File: config.mk
export PLATFORM = ihp-sg13g2
export DESIGN_NAME = hdlc_rx_deframer
export DESIGN_NICKNAME = d
export VERILOG_FILES = /design/src/rtl/hdlc_pkg.sv /design/src/rtl/hdlc_rx_flag_detect.sv /design/src/rtl/hdlc_rx_deframer.sv
export SDC_FILE = /design/constraint.sdc
export NUM_CORES = 1
export LEC_CHECK = 0
export BUFFER_PORTS_ARGS = -buffer_cell sg13g2_buf_1
export CAP_MARGIN = 5
export CORE_MARGIN = 25
export CORE_UTILIZATION = 31
export DETAILED_ROUTE_END_ITERATION = 10
export SLEW_MARGIN = 20
export SYNTH_ARGS = -nofsm -noshare
export SYNTH_HDL_FRONTEND = slang
export SYNTH_HIERARCHICAL = 1
export SYNTH_SLANG_ARGS = --single-unit
File: constraint.sdc
create_clock -name Clk -period 2.1 [get_ports Clk]
set_input_delay 0.42 -clock Clk [delete_from_list [all_inputs] [get_ports Clk]]
set_output_delay 0.42 -clock Clk [all_outputs]
set_load 0.005 [all_outputs]
File: src/rtl/hdlc_pkg.sv
// Shared definitions for the HDLC receive path: flag pattern, frame length
// limit, receiver state encoding and the saturating ones-run helper.
package hdlc_pkg;

    localparam logic [7:0] HDLC_FLAG       = 8'h7E;
    localparam logic [7:0] MAX_FRAME_BYTES = 8'd128;

    typedef enum logic [1:0] {
        HUNT  = 2'd0,
        SYNC  = 2'd1,
        FRAME = 2'd2
    } rx_state_e;

    // Length of the current run of ones after one more line bit, held at 7
    function automatic logic [2:0] ones_next(input logic [2:0] ones, input logic line_bit);
        logic [2:0] result;
        if (!line_bit) begin
            result = 3'd0;
        end else if (ones == 3'd7) begin
            result = 3'd7;
        end else begin
            result = ones + 3'd1;
        end
        return result;
    endfunction

endpackage

File: src/rtl/hdlc_rx_flag_detect.sv
// Line-bit classifier: keeps the 8-bit arrival window (live bit plus seven
// registered bits) and the ones-run counter, and flags the current bit as the
// end of a flag, the seventh consecutive one (abort) or a stuffed zero.
module hdlc_rx_flag_detect
    import hdlc_pkg::*;
(
    input  logic clk,
    input  logic rst_n,
    input  logic bit_en,
    input  logic rx_bit,
    output logic flag_hit,
    output logic abort_hit,
    output logic zero_hit
);

    logic [6:0] hist_r;
    logic [2:0] ones_r;
    logic [7:0] window_s;

    // Advance the bit history and the ones run on every bit cycle
    always_ff @(posedge clk or negedge rst_n) begin
        if (!rst_n) begin
            hist_r <= 7'd0;
            ones_r <= 3'd0;
        end else if (bit_en) begin
            hist_r <= window_s[7:1];
            ones_r <= ones_next(ones_r, rx_bit);
        end
    end

    // Classify the live bit; a flag wins over stuffed-zero removal
    always_comb begin
        window_s  = {rx_bit, hist_r};
        flag_hit  = 1'b0;
        abort_hit = 1'b0;
        zero_hit  = 1'b0;
        if (bit_en) begin
            flag_hit  = (window_s == HDLC_FLAG);
            abort_hit = rx_bit && (ones_r == 3'd6);
            zero_hit  = !rx_bit && (ones_r == 3'd5) && (window_s != HDLC_FLAG);
        end else begin
            flag_hit  = 1'b0;
            abort_hit = 1'b0;
            zero_hit  = 1'b0;
        end
    end

endmodule

File: src/rtl/hdlc_rx_deframer.sv
// HDLC receive deframer: delays line bits so flag bits never reach the byte
// assembler, removes stuffed zeros, assembles bytes LSB first and tracks
// HUNT/SYNC/FRAME. The live line bit is the first delay stage, so a bit is
// committed seven bit cycles after it arrives.
// Optional: define HDLC_RX_OVERFLOW_EN to add FrameSize/Overflow and a
// per-frame limit of MAX_FRAME_BYTES bytes.
module hdlc_rx_deframer
    import hdlc_pkg::*;
(
    input  logic       Clk,
    input  logic       Rst,
    input  logic       RxEN,
    input  logic       Rx,
    output logic [7:0] RxData,
    output logic       NewByte,
    output logic       FlagDetect,
    output logic       AbortDetect,
    output logic       ZeroDetect,
    output logic       EoF,
    output logic       FrameError,
    output logic       ValidFrame
`ifdef HDLC_RX_OVERFLOW_EN
    ,
    output logic [7:0] FrameSize,
    output logic       Overflow
`endif
);

    rx_state_e  state_r;
    logic [6:0] pipe_d_r;
    logic [6:0] pipe_v_r;
    logic [6:0] asm_r;
    logic [2:0] bit_cnt_r;
    logic       flag_hit_s;
    logic       abort_hit_s;
    logic       zero_hit_s;
    logic       commit_s;
    logic       byte_done_s;
    logic       emit_s;
    logic       in_valid_s;
`ifdef HDLC_RX_OVERFLOW_EN
    logic [7:0] frame_size_r;
    logic       overflow_r;
`endif

    hdlc_rx_flag_detect u_flag_detect (
        .clk       (Clk),
        .rst_n     (Rst),
        .bit_en    (RxEN),
        .rx_bit    (Rx),
        .flag_hit  (flag_hit_s),
        .abort_hit (abort_hit_s),
        .zero_hit  (zero_hit_s)
    );

    // Decide whether the bit leaving the delay line is committed and whether it completes a byte
    always_comb begin
        commit_s    = RxEN && !flag_hit_s && pipe_v_r[6];
        byte_done_s = commit_s && (bit_cnt_r == 3'd7);
        in_valid_s  = (state_r != HUNT) && !zero_hit_s;
`ifdef HDLC_RX_OVERFLOW_EN
        if (byte_done_s && !overflow_r && (frame_size_r != MAX_FRAME_BYTES)) begin
            emit_s = 1'b1;
        end else begin
            emit_s = 1'b0;
        end
`else
        emit_s = byte_done_s;
`endif
    end

    // Receiver FSM with delay line, byte assembly and registered pulse outputs
    always_ff @(posedge Clk or negedge Rst) begin
        if (!Rst) begin
            state_r     <= HUNT;
            pipe_d_r    <= 7'd0;
            pipe_v_r    <= 7'd0;
            asm_r       <= 7'd0;
            bit_cnt_r   <= 3'd0;
            RxData      <= 8'h00;
            NewByte     <= 1'b0;
            FlagDetect  <= 1'b0;
            AbortDetect <= 1'b0;
            ZeroDetect  <= 1'b0;
            EoF         <= 1'b0;
            FrameError  <= 1'b0;
            ValidFrame  <= 1'b0;
`ifdef HDLC_RX_OVERFLOW_EN
            frame_size_r <= 8'd0;
            overflow_r   <= 1'b0;
`endif
        end else begin
            NewByte     <= 1'b0;
            FlagDetect  <= 1'b0;
            AbortDetect <= 1'b0;
            ZeroDetect  <= 1'b0;
            EoF         <= 1'b0;
            FrameError  <= 1'b0;
            if (RxEN) begin
                FlagDetect <= flag_hit_s;
                ZeroDetect <= zero_hit_s;
                pipe_d_r   <= {pipe_d_r[5:0], Rx};
                pipe_v_r   <= {pipe_v_r[5:0], in_valid_s};
                if (commit_s) begin
                    asm_r     <= {pipe_d_r[6], asm_r[6:1]};
                    bit_cnt_r <= bit_cnt_r + 3'd1;
                end
                if (emit_s) begin
                    RxData  <= {pipe_d_r[6], asm_r};
                    NewByte <= 1'b1;
                end
`ifdef HDLC_RX_OVERFLOW_EN
                if (byte_done_s && !overflow_r) begin
                    if (frame_size_r == MAX_FRAME_BYTES) begin
                        overflow_r <= 1'b1;
                    end else begin
                        frame_size_r <= frame_size_r + 8'd1;
                    end
                end
`endif
                case (state_r)
                    HUNT: begin
                        if (flag_hit_s) begin
                            state_r <= SYNC;
                        end
                    end
                    SYNC: begin
                        if (abort_hit_s) begin
                            state_r     <= HUNT;
                            AbortDetect <= 1'b1;
                        end else if (commit_s) begin
                            state_r    <= FRAME;
                            ValidFrame <= 1'b1;
                        end
                    end
                    FRAME: begin
                        if (flag_hit_s) begin
                            state_r    <= SYNC;
                            EoF        <= 1'b1;
                            FrameError <= (bit_cnt_r != 3'd0);
                            ValidFrame <= 1'b0;
                        end else if (abort_hit_s) begin
                            state_r     <= HUNT;
                            AbortDetect <= 1'b1;
                            ValidFrame  <= 1'b0;
                        end
                    end
                    default: begin
                        state_r    <= HUNT;
                        ValidFrame <= 1'b0;
                    end
                endcase
                // A flag or an abort discards everything still in flight
                if (flag_hit_s || (abort_hit_s && (state_r != HUNT))) begin
                    pipe_v_r  <= 7'd0;
                    bit_cnt_r <= 3'd0;
`ifdef HDLC_RX_OVERFLOW_EN
                    overflow_r <= 1'b0;
                    if (flag_hit_s) begin
                        frame_size_r <= 8'd0;
                    end
`endif
                end
            end
        end
    end

`ifdef HDLC_RX_OVERFLOW_EN
    assign FrameSize = frame_size_r;
    assign Overflow  = overflow_r;
`endif

endmodule

==> results of run 1 <==
-- per-stage QoR --
stage / std cells / cell area (sq um) / total power [mW] / util / hold slack [ns]
after floorplan: 170 / 3850 / 1.84 / - / 0.263
after global placement: 200 / 4040 / 1.91 / 0.333 / 0.275
after detailed placement: 200 / 4040 / 1.92 / 0.333 / 0.278
after CTS: 214 / 4200 / 2.29 / 0.346 / 0.291
after global routing: 214 / 4200 / 2.36 / 0.346 / 0.302
final: 214 / 4200 / 2.26 / 0.346 / 0.291
-- layout make-up --
| cell class | count | area share |
|---|---|---|
| clock buffer | 9 | 0.0311 |
| timing repair buffer | 35 | 0.0605 |
| sequential | 51 | 0.595 |
| multi-input combinational | 100 | 0.289 |
| inverter | 14 | 0.0181 |
| clock inverter | 5 | 0.00648 |
-- cells by family (layout without fill, tap and decap cells) --
family | Yosys count | after routing | synth area share
mux | 29 | 29 | 0.137
buf+inv | 19 | 63 | 0.0354
simple gates | 44 | 44 | 0.109
flops | 51 | 51 | 0.649
compound gates | 27 | 27 | 0.0693
-- synthesized netlist by cell type (all sizes together) --
master  instances  share of area
nor4            3          0.011
a22oi           2         0.0056
buf             5          0.016
and2            3         0.0071
nor3            7          0.017
inv            14          0.020
a21oi           5          0.012
nand2b          3         0.0071
dfrbpq         51           0.65
and4            1         0.0038
and3            1         0.0033
nand3           7          0.017
nand2          11          0.023
mux2           29           0.14
or2             2         0.0047
o21ai          15          0.035
nor2            3         0.0066
a21o            5          0.017
nand4           1         0.0028
nand3b          2         0.0066
-- sequential cells by signal (all words and copies together), names as in the netlist --
signal,count
u_flag_detect/hist_r,7
FlagDetect,1
bit_cnt_r,3
pipe_d_r,7
EoF,1
ValidFrame,1
pipe_v_r,7
NewByte,1
u_flag_detect/ones_r,3
state_r,2
ZeroDetect,1
AbortDetect,1
FrameError,1
asm_r,7
RxData,8
-- placed cells by master (no fill, tap or decap), drive strengths merged, types with 3 or more instances in the layout --
| cell | n |
|---|---|
| nand2b | 3 |
| o21ai | 15 |
| a21o | 5 |
| a21oi | 5 |
| nand2 | 11 |
| nor3 | 7 |
| nand3 | 7 |
| nor4 | 3 |
| mux2 | 29 |
| buf | 44 |
| nor2 | 3 |
| dfrbpq | 51 |
| inv | 19 |
| and2 | 3 |
-- final timing paths --
check / startpoint / end / slack, ns
max: Rx / RxData[3] / 0.69
min: pipe_v_r[0] / pipe_v_r[1] / 0.29
max reg2reg: u_flag_detect/hist_r[0] / RxData[3] / 0.77
min reg2reg: pipe_v_r[0] / pipe_v_r[1] / 0.29
max in group asynchronous: Rst / RxData[1] / 1.23
min in group asynchronous: Rst / u_flag_detect/ones_r[2] / 0.57
-- per-layer routing --
| layer | share of wire | wire, microns | up-vias |
|---|---|---|---|
| Metal5 | 0 | 0 | - |
| Metal1 | - | - | 716 |
| Metal3 | 0.47 | 2400 | 2 |
| Metal4 | 0.0016 | 8 | 0 |
| Metal2 | 0.53 | 2740 | 560 |
-- power by group through the flow --
| stage | Clock [mW] | Combinational (mW) | Sequential, mW |
|---|---|---|---|
| after floorplan | 0 | 0.166 | 1.67 |
| after global placement | 0 | 0.213 | 1.70 |
| after detailed placement | 0 | 0.219 | 1.70 |
| after CTS | 0.385 | 0.220 | 1.68 |
| after global routing | 0.416 | 0.245 | 1.70 |
| final | 0.369 | 0.216 | 1.68 |
-- worst register-to-register path, delay by kind of cell, from the launching register on --
kind	cells	stage delay (ns)
buffers and inverters	1	0.17
DFF	1	0.19
and+or+nand+nor	5	0.69
muxes	1	0.17
==> summary.md, run 1 <==
| Metric | Value |
|---|---|
| Worst hold stages | `2` |
| Most used cell, CP | `buf_1` |
| CTS tree | `done` |
| Switching Fraction | `0.171` |
| DPL Wire Length | `3.82 mm` |
| H-tree lvl count | `3` |
| Routed len/inst | `24.0 microns` |
| Port Buffers | `18` |
| R2R cell count | `7` |
| Final WL | `5.14 mm` |
| CP Buf/Inv Count | `2` |
| Busiest grt layer | `Metal2` |
| DR iter-0 viols | `74` |
| Internal power | `1.88 mW` |
| Combinational Power Share | `0.095` |
| Grt total ovfl | `0` |
| Pre-CTS WS | `0.464 ns` |
| Vias per cell | `around 6` |
| Die Area | `between 0.02 and 0.03 sq mm` |
| Row cnt | `29` |
| Seq cells post-synth | `51` |
| Vias in the first global route | `1416` |
| Worst-margin pin slew | `0.311 ns` |
| N_taps | `0` |
| Max-fanout violation count | `0` |
| Post-synthesis sequential area ratio | `0.649` |
| Via count | `~1300` |
| Filler Cell Count | `780` |
| Ant diodes | `0` |
| Register area | `0.00250 sq mm` |
| Fmax | `711 MHz` |
| Warnings, synthesis | `4` |
| Final worst path period need | `about 1.4 ns` |
| Syn avg cell area | `22.6 sq um` |
| Io pins | `19` |
| Setup Skew | `0.00526 ns` |
| Max Slew Vio Count | `0` |
| Stages on worst setup path | `8` |
| Yosys cell types | `26` |
| CP required | `2.21 ns` |
| CTS Hold Bufs | `0` |
| Worst hold path type | `reg -> reg` |
| Starting Density | `0.317` |
| Cell family with most CP delay | `simple AND/OR/NAND/NOR gates` |
| Clk pwr share | `0.163` |
| CP max stage delay | `0.21 ns` |
| Pwr/cell area | `539 mW/mm^2` |
| Slowest cell on crit path | `buf_1` |
| Antenna viol nets, final | `0` |
| Mapped Area | `0.00385 sq mm` |
| Max Root-Sink Buffers | `2` |
| Worst skew pair latency | `0.23 ns` |
| # clock sinks | `51` |
| Crit path kind | `in -> reg` |
| Root Driver | `buf_4` |
| Sw power | `between 300 and 400 uW` |
| GRT Metal2 Usage | `0.0680` |
| Global placement routability congestion | `0.479` |
| Multi-input gate area | `0.00121 sq mm` |
| Crit-path max FO | `8` |
| Area Growth Syn to Fin | `9.15%` |
| Max Cap Violations | `0` |
| Gr usage total | `0.0295` |
| Fin worst setup slack | `0.693 ns` |
| Setup violators final | `0` |
| Rel. slew slack | `0.876` |
| Die width | `161 microns` |
| Peak supply drop | `6610 uV` |
| Post-cts resize count | `0` |
| Status | `completed` |
| Drt pass-1 iters | `4` |
| Final Hold Violating Endpoints | `0` |
| Core ar. | `0.0122 sq mm` |
| Seq pwr share | `0.742` |
| CTS Buf Count | `9` |
| Postcts setup bufs | `0` |
| Clock transition at the registers of the reported paths | `approximately 0.050 ns` |
| Unrepaired setup endpoints after global routing | `no` |
| Pin count of the biggest net entering global routing | `9` |
| Setup TNS | `0 ns` |
| Metal3 Use GR | `0.0518` |
| Initial antenna violation count | `0` |
| First-pass GRT wire length | `8.47 mm` |
| Crit-path cells | `buf_1 -> nand2b_1 -> nor4_2 -> and2_1 -> nor2_2 -> and4_1 -> buf_1 -> mux2_1` |
| Share of cells above drive strength 1 | `0.0654` |
| Fin nets | `around 220` |
| WP data arrival | `1.52 ns` |
| Setup crit end kind | `flip-flop` |
| Leakage | `512 nW` |
| Fin crit share | `0.670` |
| DRC viols | `0` |
| Setup crit start kind | `input port` |
| Die Y | `161 microns` |
| Synthesized net count | `174` |
| Mapped Cells | `170` |
| Metal4 Usage GRT | `0` |
Power figures use the tool's default switching activity.
==> inputs of run 2 (changes only) <==
Clock period 2.1 ns to 1.46 ns, I/O delays scaled along.
==> run 2 against run 1 <==
Clock skew is 0.00081 ns lower; utilization increased by 0.51 points; die area unchanged; worst hold slack worse by 0.0024 ns; highest routed layer unchanged; first-iteration DRC count is 26% lower.
==> summary.md, run 2 (same netlist as run 1, synthesis figures left out) <==
| Metric | Value |
|---|---|
| Final non-filler cell area | `0.00426 sq mm` |
| Largest reg by FF count | `RxData` |
| Pin count of the biggest net entering global routing | `9` |
| Worst skew pair latency | `between 0.2 and 0.25 ns` |
| Util after Layout | `0.351` |
| Fin nets | `221` |
| Worst hold path type | `in -> reg` |
| CTS Hold Bufs | `0` |
| Slowest cell on crit path | `dfrbpq_1` |
| Root Driver | `buf_4` |
| R2R cell count | `7` |
| Peak supply drop | `7230 uV` |
| Postcts setup bufs | `0` |
| CP required | `about 1.6 ns` |
| Pwr/cell area | `766 mW/mm^2` |
| Most common cell after layout, fill and taps aside | `dfrbpq_1` |
| Io pins | `19` |
| Crit path kind | `reg -> reg` |
| Die width | `161 microns` |
| Setup TNS | `0 ns` |
| First-pass GRT wire length | `a little under 9 mm` |
| Port Buffers | `18` |
| Die Area | `0.0261 sq mm` |
| Die Y | `161 microns` |
| Most used cell, CP | `a21o_1` |
| Setup crit start kind | `flip-flop` |
| Status | `completed` |
| Rel. slew slack | `0.910` |
| Unrepaired setup endpoints after global routing | `no` |
| Fmax | `between 800 and 900 MHz` |
| Max Cap Violations | `0` |
| Worst r2r dst | `bit_cnt_r[1]` |
| Setup crit end kind | `flip-flop` |
| Antenna viol nets, final | `0` |
| Drt pass-1 iters | `4` |
| N_taps | `0` |
| Max reg flops | `8` |
| Max-fanout violation count | `0` |
| WP data arrival | `roughly 1.4 ns` |
| Final worst path period need | `1.24 ns` |
| CP max stage delay | `0.20 ns` |
| End of the critical path | `bit_cnt_r[1]` |
| Global placement routability congestion | `approximately 0.48` |
| Vias per cell | `6.00` |
| Leakage | `513 nW` |
| DP Area | `0.00410 sq mm` |
| DR iter-0 viols | `between 50 and 60` |
| CTS tree | `done` |
| Post-cts resize count | `0` |
| Via count | `~1300` |
| Fin worst setup slack | `0.217 ns` |
| H-tree lvl count | `3` |
| Pre-CTS WS | `0.0751 ns` |
| Core ar. | `0.0122 sq mm` |
| Crit-path max FO | `6` |
| Crit-path cells | `nand2_1 -> nor4_2 -> and2_1 -> buf_1 -> a21o_1 -> o21ai_1 -> a21o_1` |
| Worst-margin pin slew | `0.226 ns` |
| Final Hold Violating Endpoints | `0` |
| Setup violators final | `0` |
| Fin crit share | `0.851` |
| Commonest non-fill, non-tap cells in the layout | `51 x dfrbpq_1, 39 x buf_1, 28 x mux2_1, 19 x inv_1, 15 x o21ai_1` |
| Critical path origin | `u_flag_detect/hist_r[6]` |
| Final WL | `between 5 and 6 mm` |
| Setup Skew | `~0.0045 ns` |
| Vias in the first global route | `1441` |
| Ant diodes | `0` |
| DRC viols | `0` |
| Share of cells above drive strength 1 | `0.0727` |
| DPL Wire Length | `4.03 mm` |
| Routed len/inst | `around 25 microns` |
| FF-to-FF setup slack | `roughly 0.22 ns` |
| # clock sinks | `around 50` |
| Gr usage total | `0.0309` |
| CTS Buf Count | `9` |
| Grt total ovfl | `0` |
| Clock transition at the registers of the reported paths | `0.05 ns` |
| Starting Density | `0.317` |
| Max Slew Vio Count | `0` |
| Max Root-Sink Buffers | `2` |
| Reg-to-reg startpoint | `u_flag_detect/hist_r[6]` |
| Pwr Total | `about 3.3 mW` |
| Row cnt | `29` |
| Initial antenna violation count | `0` |
| Area Growth Syn to Fin | `10.7%` |
-- run 2: changes by cell type in the layout (fill, tap and decap cells not counted) --
| cell | before | now |
|---|---|---|
| buf_2 | 0 | 1 |
| buf_8 | 0 | 1 |
| buf_1 | 35 | 39 |
-- run 2: layout make-up --
cell class / instances / area (sq um)
timing repair buffer: 41 / 316
multi-input combinational: 100 / 1210
clock inverter: 5 / 27.2
fill: 764 / 7890
inverter: 14 / 76.2
sequential: 51 / 2500
clock buffer: 9 / 131
-- run 2: metrics by stage --
| stage | std cells | hold slack, ns |
|---|---|---|
| after floorplan | 170 | 0.263 |
| after global placement | 206 | 0.277 |
| after detailed placement | 206 | 0.280 |
| after CTS | 220 | 0.272 |
| after global routing | 220 | 0.273 |
| final | 220 | 0.288 |
-- run 2: layer usage --
metal   vias to the layer above  track usage  routed length [microns]
Metal3                       20       0.0483                     2370
Metal4                        0            0                       74
Metal1                      728            -                        -
Metal5                        -            0                        0
Metal2                      571       0.0788                     2950
-- run 2: critical path: cells and delay by family, from the launching register on --
kind	cells	cell delay, ns
AOI/OAI and AO/OA	3	0.39
DFF	1	0.20
buffers and inverters	1	0.14
and+or+nand+nor	3	0.39
-- run 2: worst min path at each step --
stage | startpoint | endpoint | cells past startpoint
global placement | pipe_v_r[1] | pipe_v_r[2] | 2
CTS | Rx | u_flag_detect/ones_r[1] | 3
finish | Rx | u_flag_detect/ones_r[1] | 3
detailed placement | pipe_v_r[0] | pipe_v_r[0] | 2
global route | Rx | u_flag_detect/ones_r[1] | 3
floorplan | pipe_v_r[0] | pipe_v_r[0] | 2
-- run 2: power by group --
| group | switching, mW | total (mW) | internal [mW] |
|---|---|---|---|
| registers | 0.141 | 2.42 | 2.28 |
| clock network | 0.289 | 0.527 | 0.237 |
| logic | 0.133 | 0.319 | 0.186 |
| total | 0.562 | 3.26 | 2.70 |
